==> src/rtl/dmem_arb_pkg.sv <==
// Shared types and constants for the two-requester data-memory arbiter.
package dmem_arb_pkg;

  // Arbiter ownership state: free, or locked to requester 0 / requester 1.
  typedef enum logic [1:0] {
    IDLE = 2'd0,
    OWN0 = 2'd1,
    OWN1 = 2'd2
  } arb_state_t;

  // Requester indices: 0 is the core load/store stage, 1 is the loader/debug port.
  localparam logic REQ_CORE   = 1'b0;
  localparam logic REQ_LOADER = 1'b1;

  // Default address and data widths of the data memory.
  localparam int DEF_AW = 8;
  localparam int DEF_DW = 8;

endpackage

==> src/rtl/dmem_arbiter_if.sv <==
// Requester and memory-side signal bundle for dmem_arbiter.
// The slave modport is the arbiter's view; the master modport is the
// requesters and memory that surround it.
interface dmem_arbiter_if
  import dmem_arb_pkg::*;
#(
  parameter int AW = DEF_AW,
  parameter int DW = DEF_DW
);
  // requester 0 (core)
  logic          r0_req;
  logic          r0_we;
  logic          r0_lock;
  logic [AW-1:0] r0_addr;
  logic [DW-1:0] r0_wdata;
  logic          r0_gnt;
  logic          r0_rvalid;
  logic [DW-1:0] r0_rdata;
  // requester 1 (loader/debug)
  logic          r1_req;
  logic          r1_we;
  logic          r1_lock;
  logic [AW-1:0] r1_addr;
  logic [DW-1:0] r1_wdata;
  logic          r1_gnt;
  logic          r1_rvalid;
  logic [DW-1:0] r1_rdata;
  // memory port
  logic [AW-1:0] mem_addr;
  logic          mem_read;
  logic          mem_write;
  logic [DW-1:0] mem_wdata;
  logic [DW-1:0] mem_rdata;

  modport slave (
    input  r0_req, r0_we, r0_lock, r0_addr, r0_wdata,
    output r0_gnt, r0_rvalid, r0_rdata,
    input  r1_req, r1_we, r1_lock, r1_addr, r1_wdata,
    output r1_gnt, r1_rvalid, r1_rdata,
    output mem_addr, mem_read, mem_write, mem_wdata,
    input  mem_rdata
  );

  modport master (
    output r0_req, r0_we, r0_lock, r0_addr, r0_wdata,
    input  r0_gnt, r0_rvalid, r0_rdata,
    output r1_req, r1_we, r1_lock, r1_addr, r1_wdata,
    input  r1_gnt, r1_rvalid, r1_rdata,
    input  mem_addr, mem_read, mem_write, mem_wdata,
    output mem_rdata
  );

endinterface

==> src/rtl/dmem_arbiter_rr_pick2.sv <==
// Combinational two-way round-robin picker. When force_en is set only
// force_id may win (used while a requester holds the lock); otherwise a
// tie goes to the requester that did not win last.
module rr_pick2 (
  input  logic [1:0] req,
  input  logic       last,
  input  logic       force_en,
  input  logic       force_id,
  output logic [1:0] gnt,
  output logic       win
);

  // Select at most one requester and report its index.
  always_comb begin
    gnt = 2'b00;
    win = 1'b0;
    if (force_en) begin
      win      = force_id;
      gnt[win] = req[win];
    end else if (req == 2'b11) begin
      win      = ~last;
      gnt[win] = 1'b1;
    end else if (req[0]) begin
      win    = 1'b0;
      gnt[0] = 1'b1;
    end else if (req[1]) begin
      win    = 1'b1;
      gnt[1] = 1'b1;
    end
  end

endmodule

==> src/rtl/dmem_arbiter.sv <==
// Two-requester arbiter for the single-port data memory. Grants are
// combinational from req and the ownership state, the granted requester
// drives the memory port in the same cycle, and read data is registered
// and returned with a one-cycle rvalid pulse.
module dmem_arbiter
  import dmem_arb_pkg::*;
#(
  parameter int AW = DEF_AW,
  parameter int DW = DEF_DW
)(
  input logic           CLK,
  input logic           Reset,
  dmem_arbiter_if.slave bus
);

  arb_state_t    state_q, state_d;
  logic          last_q, last_d;
  logic [1:0]    rvalid_q, rvalid_d;
  logic [DW-1:0] r0_rdata_q, r0_rdata_d;
  logic [DW-1:0] r1_rdata_q, r1_rdata_d;

  logic [1:0]    req;
  logic [1:0]    pick_gnt;
  logic          pick_win;
  logic [1:0]    gnt;
  logic          force_en;
  logic          force_id;

  logic [AW-1:0] mem_addr;
  logic [DW-1:0] mem_wdata;
  logic          mem_read;
  logic          mem_write;

  assign req      = {bus.r1_req, bus.r0_req};
  assign force_en = (state_q != IDLE);
  assign force_id = (state_q == OWN1);

  rr_pick2 u_pick (
    .req      (req),
    .last     (last_q),
    .force_en (force_en),
    .force_id (force_id),
    .gnt      (pick_gnt),
    .win      (pick_win)
  );

  // Reset blocks every grant immediately, so no strobe can fire while it is held.
  assign gnt = pick_gnt & {2{~Reset}};

  // Next ownership state, round-robin history and read-return capture.
  always_comb begin
    state_d    = state_q;
    last_d     = last_q;
    rvalid_d   = 2'b00;
    r0_rdata_d = r0_rdata_q;
    r1_rdata_d = r1_rdata_q;
    if (|gnt) begin
      last_d = pick_win;
      if (pick_win == REQ_LOADER) begin
        state_d = bus.r1_lock ? OWN1 : IDLE;
      end else begin
        state_d = bus.r0_lock ? OWN0 : IDLE;
      end
    end else if (state_q != IDLE) begin
      // owner dropped its request while holding the lock
      state_d = IDLE;
    end
    if (gnt[REQ_CORE] && !bus.r0_we) begin
      rvalid_d[REQ_CORE] = 1'b1;
      r0_rdata_d         = bus.mem_rdata;
    end
    if (gnt[REQ_LOADER] && !bus.r1_we) begin
      rvalid_d[REQ_LOADER] = 1'b1;
      r1_rdata_d           = bus.mem_rdata;
    end
  end

  // Memory port follows the granted requester; idle drive is all zero.
  always_comb begin
    mem_addr  = '0;
    mem_wdata = '0;
    mem_read  = 1'b0;
    mem_write = 1'b0;
    if (gnt[REQ_CORE]) begin
      mem_addr  = bus.r0_addr;
      mem_wdata = bus.r0_wdata;
      mem_read  = ~bus.r0_we;
      mem_write = bus.r0_we;
    end else if (gnt[REQ_LOADER]) begin
      mem_addr  = bus.r1_addr;
      mem_wdata = bus.r1_wdata;
      mem_read  = ~bus.r1_we;
      mem_write = bus.r1_we;
    end
  end

  // State, last-winner and read-return registers; reset discards any read in flight.
  always_ff @(posedge CLK or posedge Reset) begin
    if (Reset) begin
      state_q    <= IDLE;
      last_q     <= 1'b1;
      rvalid_q   <= 2'b00;
      r0_rdata_q <= '0;
      r1_rdata_q <= '0;
    end else begin
      state_q    <= state_d;
      last_q     <= last_d;
      rvalid_q   <= rvalid_d;
      r0_rdata_q <= r0_rdata_d;
      r1_rdata_q <= r1_rdata_d;
    end
  end

  assign bus.r0_gnt    = gnt[REQ_CORE];
  assign bus.r1_gnt    = gnt[REQ_LOADER];
  assign bus.r0_rvalid = rvalid_q[REQ_CORE];
  assign bus.r1_rvalid = rvalid_q[REQ_LOADER];
  assign bus.r0_rdata  = r0_rdata_q;
  assign bus.r1_rdata  = r1_rdata_q;
  assign bus.mem_addr  = mem_addr;
  assign bus.mem_wdata = mem_wdata;
  assign bus.mem_read  = mem_read;
  assign bus.mem_write = mem_write;

endmodule

==> src/flat_wrapper.sv <==
// flat-port wrapper written by rule: the top's interface ports become plain ports
module dmem_arbiter_flat import dmem_arb_pkg::*;
#(
  parameter int AW = DEF_AW,
  parameter int DW = DEF_DW
)
  (CLK, Reset, bus_r0_req, bus_r0_we, bus_r0_lock, bus_r0_addr, bus_r0_wdata, bus_r0_gnt, bus_r0_rvalid, bus_r0_rdata, bus_r1_req, bus_r1_we, bus_r1_lock, bus_r1_addr, bus_r1_wdata, bus_r1_gnt, bus_r1_rvalid, bus_r1_rdata, bus_mem_addr, bus_mem_read, bus_mem_write, bus_mem_wdata, bus_mem_rdata);
  dmem_arbiter_if #(.AW(AW), .DW(DW)) bus_i ();
  input logic CLK;
  input logic Reset;
  input wire logic [$bits(bus_i.r0_req)-1:0] bus_r0_req;
  input wire logic [$bits(bus_i.r0_we)-1:0] bus_r0_we;
  input wire logic [$bits(bus_i.r0_lock)-1:0] bus_r0_lock;
  input wire logic [$bits(bus_i.r0_addr)-1:0] bus_r0_addr;
  input wire logic [$bits(bus_i.r0_wdata)-1:0] bus_r0_wdata;
  output wire logic [$bits(bus_i.r0_gnt)-1:0] bus_r0_gnt;
  output wire logic [$bits(bus_i.r0_rvalid)-1:0] bus_r0_rvalid;
  output wire logic [$bits(bus_i.r0_rdata)-1:0] bus_r0_rdata;
  input wire logic [$bits(bus_i.r1_req)-1:0] bus_r1_req;
  input wire logic [$bits(bus_i.r1_we)-1:0] bus_r1_we;
  input wire logic [$bits(bus_i.r1_lock)-1:0] bus_r1_lock;
  input wire logic [$bits(bus_i.r1_addr)-1:0] bus_r1_addr;
  input wire logic [$bits(bus_i.r1_wdata)-1:0] bus_r1_wdata;
  output wire logic [$bits(bus_i.r1_gnt)-1:0] bus_r1_gnt;
  output wire logic [$bits(bus_i.r1_rvalid)-1:0] bus_r1_rvalid;
  output wire logic [$bits(bus_i.r1_rdata)-1:0] bus_r1_rdata;
  output wire logic [$bits(bus_i.mem_addr)-1:0] bus_mem_addr;
  output wire logic [$bits(bus_i.mem_read)-1:0] bus_mem_read;
  output wire logic [$bits(bus_i.mem_write)-1:0] bus_mem_write;
  output wire logic [$bits(bus_i.mem_wdata)-1:0] bus_mem_wdata;
  input wire logic [$bits(bus_i.mem_rdata)-1:0] bus_mem_rdata;
  assign bus_i.r0_req = bus_r0_req;
  assign bus_i.r0_we = bus_r0_we;
  assign bus_i.r0_lock = bus_r0_lock;
  assign bus_i.r0_addr = bus_r0_addr;
  assign bus_i.r0_wdata = bus_r0_wdata;
  assign bus_r0_gnt = bus_i.r0_gnt;
  assign bus_r0_rvalid = bus_i.r0_rvalid;
  assign bus_r0_rdata = bus_i.r0_rdata;
  assign bus_i.r1_req = bus_r1_req;
  assign bus_i.r1_we = bus_r1_we;
  assign bus_i.r1_lock = bus_r1_lock;
  assign bus_i.r1_addr = bus_r1_addr;
  assign bus_i.r1_wdata = bus_r1_wdata;
  assign bus_r1_gnt = bus_i.r1_gnt;
  assign bus_r1_rvalid = bus_i.r1_rvalid;
  assign bus_r1_rdata = bus_i.r1_rdata;
  assign bus_mem_addr = bus_i.mem_addr;
  assign bus_mem_read = bus_i.mem_read;
  assign bus_mem_write = bus_i.mem_write;
  assign bus_mem_wdata = bus_i.mem_wdata;
  assign bus_i.mem_rdata = bus_mem_rdata;
  dmem_arbiter #(.AW(AW), .DW(DW)) u_core (.CLK(CLK), .Reset(Reset), .bus(bus_i));
endmodule
==> config.mk <==
export PLATFORM = asap7
export DESIGN_NAME = dmem_arbiter_flat
export DESIGN_NICKNAME = d
export VERILOG_FILES = /design/src/rtl/dmem_arb_pkg.sv /design/src/rtl/dmem_arbiter_if.sv /design/src/rtl/dmem_arbiter_rr_pick2.sv /design/src/rtl/dmem_arbiter.sv /design/src/flat_wrapper.sv
export SDC_FILE = /design/constraint.sdc
export NUM_CORES = 1
export LEC_CHECK = 0
export BUFFER_PORTS_ARGS = -buffer_cell BUFx4_ASAP7_75t_R
export CAP_MARGIN = 15
export CORE_UTILIZATION = 42
export CORNER = BC
export DETAILED_ROUTE_END_ITERATION = 7
export PLACE_DENSITY = 0.78
export SLEW_MARGIN = 15
export SYNTH_ARGS = -nofsm -noshare
export SYNTH_HDL_FRONTEND = slang
export SYNTH_HIERARCHICAL = 1
export SYNTH_MINIMUM_KEEP_SIZE = 0
export SYNTH_SLANG_ARGS = --single-unit
==> constraint.sdc <==
# times in ps, capacitances in fF
create_clock -name CLK -period 190 [get_ports CLK]
set_input_delay 0 -clock CLK [delete_from_list [all_inputs] [get_ports CLK]]
set_output_delay 0 -clock CLK [all_outputs]
set_load 5 [all_outputs]
==> out/metrics.yaml, run 1 <==
yosysSeqAreaShare_pct: 38.2
highest_layer: "M5"
synth_adder_area_share_pct: 0
violations: "negative setup slack"
min_period_ps: 222
dieArea_um2: 81.7
required_ps: 190
drc: 0
multi_input_area_um2: 10.1
hold_slack_ps: 1.04
cellPowerDensity_nw_per_um2: 22800
syn_inst: 170
wl_m3_um: 235
cts_made_buffers: 3
cts_tree: "built"
setup_ws_ps: -31.8
syn_area_per_cell_um2: 0.122
relSlewSlack_pct: 86.2
ys_ff_latch: 21
ys_async_sr_fraction_pct: 100
viasPerCell: 5.86
cap_violations: 0
ys.flop_type: "DFFASRHQNx1"
io_pins: 86
reg2reg_slack_ps: -3
max_freq_mhz: 4510
clock_path_buffers: 2
rr_worst_depth: 8
h-tree-depth: 1
setup_viol: 28
vdd_drop_max_mv: 6.24
hpwl_um: 418
crit_type: "register to primary output"
layout.nets: 339
first_pass_iters: 2
clockRootBuffer: "BUFx2"
globalplace.congestion: 0.492
clk_pin_slew_ps: 26
synth_comb_area_leader: "simple AND/OR/NAND/NOR gates"
layout_commonest_cell: "BUFx4"
hold_end: "u_core/bus.r1_rdata[0]"
ant_nets: 0
finalHoldViolations: 0
m2_length_um: 190
rr_startpoint: "u_core/state_q[1]"
fp-row-count: 25
n_antenna_cell: 0
die_x_um: 9.04
wl_um: 541
fin_skew_ps: 2.83
arrival_ps: 222
drt_iter0_markers: 24
rsz0062_at_grt: "true"
die_h_um: 9.04
synth_xor_xnor_area_share_pct: 0
clk-insertion-delay-late_ps: 34
p_leak_nw: 21.5
hold_path_depth: 3
yosys_warnings: 34
ff_latch_area_um2: 7.96
numPortBuffers: 85
synth-compound-area-share_pct: 19.7
grt_overflow: 0
crit_fanout: 6
dp_slack_ps: 0.0930
nFillCells: 264
synthSimpleGateAreaFrac_pct: 28.4
area_growth_syn_to_layout_pct: 64.0
routed-wl-m4_um: 61
end_kind: "primary output"
initial_utilization_pct: 44.3
holdCritPathClass: "input pin to register"
final_cell_mix: "BUFx4 (67), OA21x2 (37), INVx1 (25)"
core_area_um2: 47.0
worst_slew_pin_slew_ps: 44.1
rr_endpoint: "u_core/bus.r0_rdata[7]"
drive_above_1_share_pct: 61.7
final-max-slew-violation-count: 0
grt_pass1_vias: 1822
routedWlPerCell_um: 1.59
cts_sinks: 21
grt_max_degree: 25
hold_start: "bus_mem_rdata[0]"
synthDistinctLibCells: 18
status: "finished, violations left"
min_period_over_period_pct: 117
grt_pass1_wl_um: 812
netlist_area_um2: 20.8
grtUsageTotal_pct: 7.87
vias: 1992
cp-start-kind: "register"
through the flow:
stage / std cells / power, mW / util [%] / instance area, um^2 / TNS, ps
after CTS: 333 / 0.776 / 71.5 / 33.6 / -637
after detailed placement: 317 / 0.640 / 66.0 / 31.0 / 0
final: 340 / 0.778 / 72.6 / 34.1 / -612
after global placement: 317 / 0.637 / 66.0 / 31.0 / 0
after floorplan: 190 / 0.496 / - / 21.7 / 0
after global routing: 340 / 0.800 / 72.6 / 34.1 / -843
worst max-delay path by stage:
| stage | start | end | slack [ps] | cells past startpoint |
|---|---|---|---|---|
| final | u_core/state_q[1] | bus_mem_wdata[5] | -32 | 8 |
| after global routing | u_core/state_q[1] | bus_mem_addr[7] | -40 | 8 |
| after CTS | u_core/state_q[0] | bus_mem_addr[7] | -32 | 8 |
| after detailed placement | u_core/state_q[1] | bus_mem_read | 0.09 | 8 |
| after global placement | u_core/state_q[1] | bus_mem_addr[2] | 3 | 8 |
| after floorplan | u_core/state_q[1] | u_core/bus.r0_rdata[3] | 7 | 7 |
timing repair:
| item | CTS | global route |
|---|---|---|
| hold buffers | 7 | 6 |
| pin swaps | 5 | 24 |
| cloned | 3 | 0 |
| endpoints found under the setup margin | 28 | 38 |
| setup buffers | 2 | 2 |
| resized for setup | 53 | 2 |
| hold endpoints to repair | 13 | 6 |
Yosys cell counts (2+ instances only):
| cell type | count | area (um^2) |
|---|---|---|
| BUFx6f | 5 | 0.729 |
| INVx1 | 26 | 1.14 |
| OA21x2 | 37 | 3.78 |
| NOR2x1 | 2 | 0.175 |
| NAND2x1 | 2 | 0.175 |
| BUFx2 | 4 | 0.292 |
| INVx2 | 2 | 0.117 |
| OR4x1 | 16 | 1.63 |
| DFFASRHQNx1 | 21 | 7.96 |
| AND3x1 | 23 | 2.01 |
| AND2x2 | 21 | 1.84 |
| BUFx3 | 5 | 0.437 |
power breakdown:
group	switching (mW)	internal [mW]	leakage (nW)
Sequential	0.0134	0.206	2.49
Combinational	0.218	0.234	18.7
Clock	0.0499	0.0570	0.359
Total	0.281	0.497	21.5
critical path, cell delays in order, from the launching register on:
cell and delay [ps]:
DFFASRHQNx1 48, NAND2x1 12, OR3x1 20, OA211x2 31, INVx3 11, BUFx6f 15, AND3x1 18, OA21x2 17
BUFx6f 14
layer usage:
metal  track usage, %  vias to the layer above
M1                  -                      781
M2               17.2                     1017
M3               14.2                      144
M4               2.86                       50
M5               4.63                        0
M6                  0                        0
M7                  0                        -
flip-flops by register name (all words and copies together) (netlist names):
name and count:
u_core/bus.r1_rdata 8, u_core/last_q 1, u_core/state_q 2, u_core/rvalid_q 2, u_core/bus.r0_rdata 8
kinds of logic after synthesis:
logic type,after synthesis
other cells,1
flops,21
compound gates,40
buf+inv,43
simple gates,65
layout make-up:
class                   instances  area share, %
flip-flops and latches         21           23.3
well taps                      50           4.27
repair buffers                110           34.7
tie cells                      21           2.69
inverters                      29           4.01
clock buffers                   4           1.32
multi-input cells             105           29.7
Note: power is estimated with default switching activity, not from simulation.
==> run 2: changes to the inputs <==
--- a/config.mk
+++ b/config.mk
@@ -10,7 +10,9 @@
 export CORE_UTILIZATION = 42
 export CORNER = BC
 export DETAILED_ROUTE_END_ITERATION = 7
+export GPL_ROUTABILITY_DRIVEN = 0
 export PLACE_DENSITY = 0.78
+export REMOVE_ABC_BUFFERS = 1
 export SLEW_MARGIN = 15
 export SYNTH_ARGS = -nofsm -noshare
 export SYNTH_HDL_FRONTEND = slang
==> run 2 against run 1 <==
  * The flow still finishes with violations (negative setup slack)
  * Sequential power barely moved
  * Non-clock buffer count fell by 1
  * Design area rose by 1.1%
  * Sequential share of layout area fell by 0.26 points
  * Core utilization rose by 0.81 points
  * Routed wire length rose by 3.9%
  * Power fell by 1.8%
  * Worst setup slack got worse by 5.6 ps
  * Via count fell by 0.10%
  * Flip-flop and latch count did not move
==> out/metrics.yaml, run 2 (synthesized netlist as in run 1, its figures left out) <==
dpl-instance-area_um2: 31.2  # was 31.0 um^2
final-max-slew-violation-count: 0  # unchanged
end_kind: "primary output"  # unchanged
cp_top_family: "simple AND/OR/NAND/NOR gates"  # unchanged
core_area_um2: 47.0  # unchanged
p_leak_nw: 22.0  # was 21.5 nW
area_growth_syn_to_layout_pct: 65.8  # was 64.0%
cts_made_buffers: 3  # unchanged
die_x_um: 9.04  # unchanged
status: "finished, violations left"  # unchanged
grt_pass1_wl_um: 861  # was 812 um
clock_path_buffers: 2  # unchanged
setup_ws_ps: -37.4  # was -31.8 ps
grt_pass1_vias: 1853  # was 1822
relSlewSlack_pct: 74.9  # was 86.2%
grt_max_degree: 38  # was 25
finalHoldViolations: 0  # unchanged
rsz0062_at_grt: "true"  # unchanged
hold_path_depth: 3  # unchanged
h-tree-depth: 1  # unchanged
cellPowerDensity_nw_per_um2: 22100  # was 22800 nW/um^2
layout_commonest_cell: "BUFx4"  # unchanged
cap_violations: 0  # unchanged
worst_slew_pin_slew_ps: 80.5  # was 44.1 ps
p_sw_mw: 0.286  # was 0.281 mW
drive_above_1_share_pct: 62.3  # was 61.7%
drt_iter0_markers: 32  # was 24
layout.nets: 338  # was 339
grtUsageTotal_pct: 8.30  # was 7.87%
cp-start-kind: "register"  # unchanged
io_pins: 86  # unchanged
pwr-share-clk_pct: 10.2  # was 13.8%
clockRootBuffer: "BUFx2"  # unchanged
wl_um: 562  # was 541 um
p_total_mw: 0.764  # was 0.778 mW
max_freq_mhz: 4400  # was 4510 MHz
routedWlPerCell_um: 1.66  # was 1.59 um
initial_utilization_pct: 44.3  # unchanged
grt_overflow: 0  # unchanged
dieArea_um2: 81.7  # unchanged
cts_sinks: 21  # unchanged
vias: 1990  # was 1992
setup-tns-final_ps: -837  # was -612 ps
violations: "negative setup slack"  # unchanged
crit_fanout: 8  # was 6
cp_slowest_cell: "DFFASRHQNx1"  # unchanged
fin_area_um2: 34.5  # was 34.1 um^2
final_cell_mix: "BUFx4 (65), OA21x2 (37), BUFx6f (29)"  # was BUFx4 (67), OA21x2 (37), INVx1 (25)
combPwrFrac_pct: 61.0  # was 58.0%
arrival_ps: 227  # was 222 ps
seqPwrFrac_pct: 28.8  # was 28.2%
min_period_over_period_pct: 120  # was 117%
clk_pin_slew_ps: 25  # was 26 ps
min_period_ps: 227  # was 222 ps
fp-row-count: 25  # unchanged
crit_cells: 8  # unchanged
cp_common_cell: "BUFx6f"  # unchanged
vdd_drop_max_mv: 4.23  # was 6.24 mV
drc: 0  # unchanged
crit_type: "register to primary output"  # unchanged
first_pass_iters: 3  # was 2
dp_slack_ps: -1.73  # was 0.0930 ps
switching_share_pct: 37.4  # was 36.1%
dp_cells: 318  # was 317
cts_tree: "built"  # unchanged
hpwl_um: 424  # was 418 um
fin_skew_ps: 2.60  # was 2.83 ps
internal_power_mw: 0.478  # was 0.497 mW
die_h_um: 9.04  # unchanged
n_antenna_cell: 0  # unchanged
required_ps: 190  # about the same
stdcell_count: 339  # was 340
viasPerCell: 5.87  # was 5.86
rr_worst_depth: 9  # was 8
ant_nets: 0  # unchanged
crit_path_max_incr_delay_ps: 48  # about the same
numPortBuffers: 85  # unchanged
holdCritPathClass: "input pin to register"  # unchanged
cp_num_buf_inv: 3  # unchanged
clk-insertion-delay-late_ps: 34  # about the same
setup_viol: 32  # was 28
path_cells: "NAND2x1 > OR3x1 > OA211x2 > INVx3 > BUFx6f > AND3x1 > OA21x2 > BUFx6f"  # unchanged
run 2: worst reg2reg max path: stages, from the launching register on:
cell         delay, ps
DFFASRHQNx1         48
NAND2x1             14
OR3x1               21
OA211x2             31
INVx3               11
BUFx6f              16
BUFx3               14
BUFx6f              13
OR4x1               14
OA21x2              16
run 2: final timing paths:
check / from / to / slack, ps
hold / removal: bus_mem_rdata[2] / u_core/bus.r1_rdata[2] / 1
hold reg to reg: u_core/last_q / u_core/last_q / 49
setup / recovery: u_core/state_q[1] / bus_mem_wdata[6] / -37
setup reg to reg: u_core/state_q[1] / u_core/bus.r0_rdata[2] / -19
max in group asynchronous: Reset / u_core/last_q / 104
min in group asynchronous: Reset / u_core/rvalid_q[0] / 6
run 2: area by class of cell:
cell class / count / area, um^2
fill: 239 / 12.5
timing repair buffer: 109 / 12.1
multi-input combinational: 105 / 10.4
sequential: 21 / 7.96
tap: 50 / 1.46
inverter: 29 / 1.39
tie: 21 / 0.919
clock buffer: 4 / 0.292
run 2: timing repair:
item | CTS | global route
setup buffers | 4 | 4
gates cloned | 2 | 0
pin swaps | 7 | 18
resized for setup | 48 | 16
endpoints found under the setup margin | 28 | 38
hold endpoints to repair | 7 | 2
hold buffers | 6 | 2
run 2: through the flow:
stage / hold WS, ps / utilization (%)
finish: 1.19 / 73.4
global route: 0.324 / 73.4
CTS: 0.374 / 71.1
detailed placement: 17.2 / 66.4
global placement: 17.0 / 66.4
floorplan: -3.20 / -
run 2: routing by layer:
metal	up-vias	routed length, um	track usage (%)
M3	145	244	15.6
M5	0	15	2.07
M2	1046	221	19.2
M4	20	81	3.80
M1	779	-	-
M6	0	0	0
M7	-	0	0
run 2: power by group through the flow:
| stage | clock network, mW | logic [mW] | registers (mW) |
|---|---|---|---|
| floorplan | 0 | 0.254 | 0.223 |
| global placement | 0 | 0.419 | 0.224 |
| detailed placement | 0 | 0.420 | 0.225 |
| CTS | 0.0784 | 0.450 | 0.220 |
| global route | 0.0820 | 0.482 | 0.222 |
| finish | 0.0780 | 0.466 | 0.220 |
==> run 3: changes to the inputs <==
--- a/config.mk
+++ b/config.mk
@@ -5,13 +5,14 @@
 export SDC_FILE = /design/constraint.sdc
 export NUM_CORES = 1
 export LEC_CHECK = 0
-export BUFFER_PORTS_ARGS = -buffer_cell BUFx4_ASAP7_75t_R
+export BUFFER_PORTS_ARGS = -buffer_cell BUFx2_ASAP7_75t_R
 export CAP_MARGIN = 15
-export CORE_UTILIZATION = 42
+export CORE_UTILIZATION = 50
 export CORNER = BC
 export DETAILED_ROUTE_END_ITERATION = 7
 export GPL_ROUTABILITY_DRIVEN = 0
-export PLACE_DENSITY = 0.78
+export PLACE_DENSITY = 0.86
+export RECOVER_POWER = 25
 export REMOVE_ABC_BUFFERS = 1
 export SLEW_MARGIN = 15
 export SYNTH_ARGS = -nofsm -noshare
==> constraint.sdc (replaced) <==
# times in ps, capacitances in fF
create_clock -name CLK -period 270 [get_ports CLK]
set_input_delay 0 -clock CLK [delete_from_list [all_inputs] [get_ports CLK]]
set_output_delay 0 -clock CLK [all_outputs]
set_load 5 [all_outputs]
==> run 3 against run 2 <==
  * The flow now finishes without violations
  * Worst hold slack improved by 5.2 ps
  * Clock-buffer cell count unchanged
  * Clock skew increased by 0.12 ps
  * Global-route usage increased by 0.86 points
  * Routed wire length decreased by 5.3%
  * Non-clock buffer count decreased by 7
  * Combinational power decreased by 45%
  * Cell count decreased by 3.2%
  * Sequential power decreased by 30%
  * First-iteration DRC count increased by 38%
  * Core utilization decreased by 0.061 points
  * Worst setup slack improved by 66 ps
  * Critical path type unchanged
  * Critical endpoint is now bus_mem_addr[0]
  * Highest routed layer unchanged
==> out/metrics.yaml, run 3 (synthesized netlist as in run 1, its figures left out) <==
setup-tns-final_ps: 0  # was -837 ps
wl_um: 532  # was 562 um
grtUsageTotal_pct: 9.17  # was 8.30%
ff_latch_area_um2: 7.96  # unchanged
rsz0062_at_grt: "false"  # was true
hold_start: "bus_r1_we"  # was bus_mem_rdata[2]
numPortBuffers: 85  # unchanged
cts_tree: "built"  # unchanged
crit_fanout: 26  # was 8
vdd_drop_max_mv: 4.46  # was 4.23 mV
highest_layer: "M5"  # unchanged
die_h_um: 8.45  # was 9.04 um
n_antenna_cell: 0  # unchanged
utilization_pct: 73.4  # about the same
grt_pass1_wl_um: 827  # was 861 um
fin_area_um2: 29.3  # was 34.5 um^2
viasPerCell: 5.93  # was 5.87
multi_input_area_um2: 10.0  # was 10.4 um^2
rr_startpoint: "u_core/state_q[1]"  # unchanged
nFillCells: 241  # was 239
hpwl_um: 397  # was 424 um
holdCritPathClass: "input pin to register"  # unchanged
vias: 1944  # was 1990
p_leak_nw: 15.9  # was 22.0 nW
p_total_mw: 0.468  # was 0.764 mW
cellPowerDensity_nw_per_um2: 16000  # was 22100 nW/um^2
grt_overflow: 0  # unchanged
status: "completed"  # was finished, violations left
drive_above_1_share_pct: 59.2  # was 62.3%
grt_pass1_vias: 1880  # was 1853
drt_iter0_markers: 44  # was 32
grt_max_degree: 44  # was 38
cts_made_buffers: 3  # unchanged
min_period_over_period_pct: 89.3
m2_length_um: 198  # was 221 um
ant_nets: 0  # unchanged
arrival_ps: 241  # was 227 ps
fp-row-count: 23  # was 25
routed-wl-m4_um: 75  # was 81 um
clock_path_buffers: 2  # unchanged
clk-insertion-delay-late_ps: 34  # about the same
crit_type: "register to primary output"  # unchanged
final-max-slew-violation-count: 0  # unchanged
max_freq_mhz: 4150
finalHoldViolations: 0  # unchanged
dp_cells: 308  # was 318
relSlewSlack_pct: 27.4  # was 74.9%
setup_viol: 0  # was 32
clk_pin_slew_ps: 26  # was 25 ps
stdcell_count: 328  # was 339
crit_start: "u_core/state_q[1]"  # unchanged
io_pins: 86  # unchanged
cp-start-kind: "register"  # unchanged
required_ps: 270  # was 190 ps
initial_utilization_pct: 52.2  # was 44.3%
dpl-instance-area_um2: 27.9  # was 31.2 um^2
wl_m3_um: 236  # was 244 um
drc: 0  # unchanged
layout_commonest_cell: "BUFx2"  # was BUFx4
clockRootBuffer: "BUFx2"  # unchanged
min_period_ps: 241
final_cell_mix: "BUFx2 (105), OA21x2 (37), INVx1 (27)"  # was BUFx4 (65), OA21x2 (37), BUFx6f (29)
worst_slew_pin_slew_ps: 232  # was 80.5 ps
die_x_um: 8.45  # was 9.04 um
core_area_um2: 39.9  # was 47.0 um^2
cap_violations: 0  # unchanged
cts_resized: 0  # was 48
h-tree-depth: 1  # unchanged
layout.nets: 331  # was 338
area_growth_syn_to_layout_pct: 40.6  # was 65.8%
fin_skew_ps: 2.72  # was 2.60 ps
end_kind: "primary output"  # unchanged
first_pass_iters: 4  # was 3
routedWlPerCell_um: 1.62  # was 1.66 um
dieArea_um2: 71.4  # was 81.7 um^2
cts_sinks: 21  # unchanged
==> run 3: power breakdown <==
part | internal, mW | switching (mW)
Combinational | 0.111 | 0.147
Sequential | 0.146 | 0.00994
Clock | 0.0199 | 0.0345
Total | 0.277 | 0.191
==> run 3: final cells by class <==
| type | instances | area share [%] |
|---|---|---|
| Tap cell | 46 | 4.58 |
| Multi-Input combinational cell | 105 | 34.2 |
| Timing Repair Buffer | 102 | 25.4 |
| Tie cell | 21 | 3.14 |
| Clock buffer | 4 | 0.996 |
| Inverter | 29 | 4.43 |
| Sequential cell | 21 | 27.2 |
==> run 3: final timing paths <==
check / to / slack (ps) / cells past startpoint
setup / recovery: bus_mem_addr[0] / 29 / 7
hold / removal: u_core/rvalid_q[1] / 6 / 3
setup reg to reg: u_core/bus.r1_rdata[6] / 53 / 7
hold reg to reg: u_core/last_q / 49 / 2
max in group asynchronous: u_core/last_q / 132 / 3
min in group asynchronous: u_core/bus.r1_rdata[2] / 57 / 3
==> run 3: per-stage QoR <==
| step | worst slack, ps | hold WS [ps] |
|---|---|---|
| after floorplan | 62.4 | -3.20 |
| after global placement | 67.0 | 11.3 |
| after detailed placement | 62.8 | 11.6 |
| after CTS | 33.8 | 5.53 |
| after global routing | 22.7 | 6.96 |
| final | 28.8 | 6.38 |
==> run 3: critical path, cell delays in order, from the launching register on <==
cell         delay, ps
DFFASRHQNx1         49
NAND2x1             15
OR3x1               22
OA211x2             29
INVx2               30
AND3x1              23
OA21x2              15
BUFx2               20
==> run 3: what timing repair did <==
action	in CTS	in global routing
endpoints found under the hold margin	30	0
setup buffers	0	0
hold buffers	16	0
==> run 3: per-layer routing <==
layer	track usage, %	vias to the layer above
M2	19.4	1001
M6	0	0
M1	-	765
M7	0	-
M4	4.14	27
M5	2.65	0
M3	18.6	151
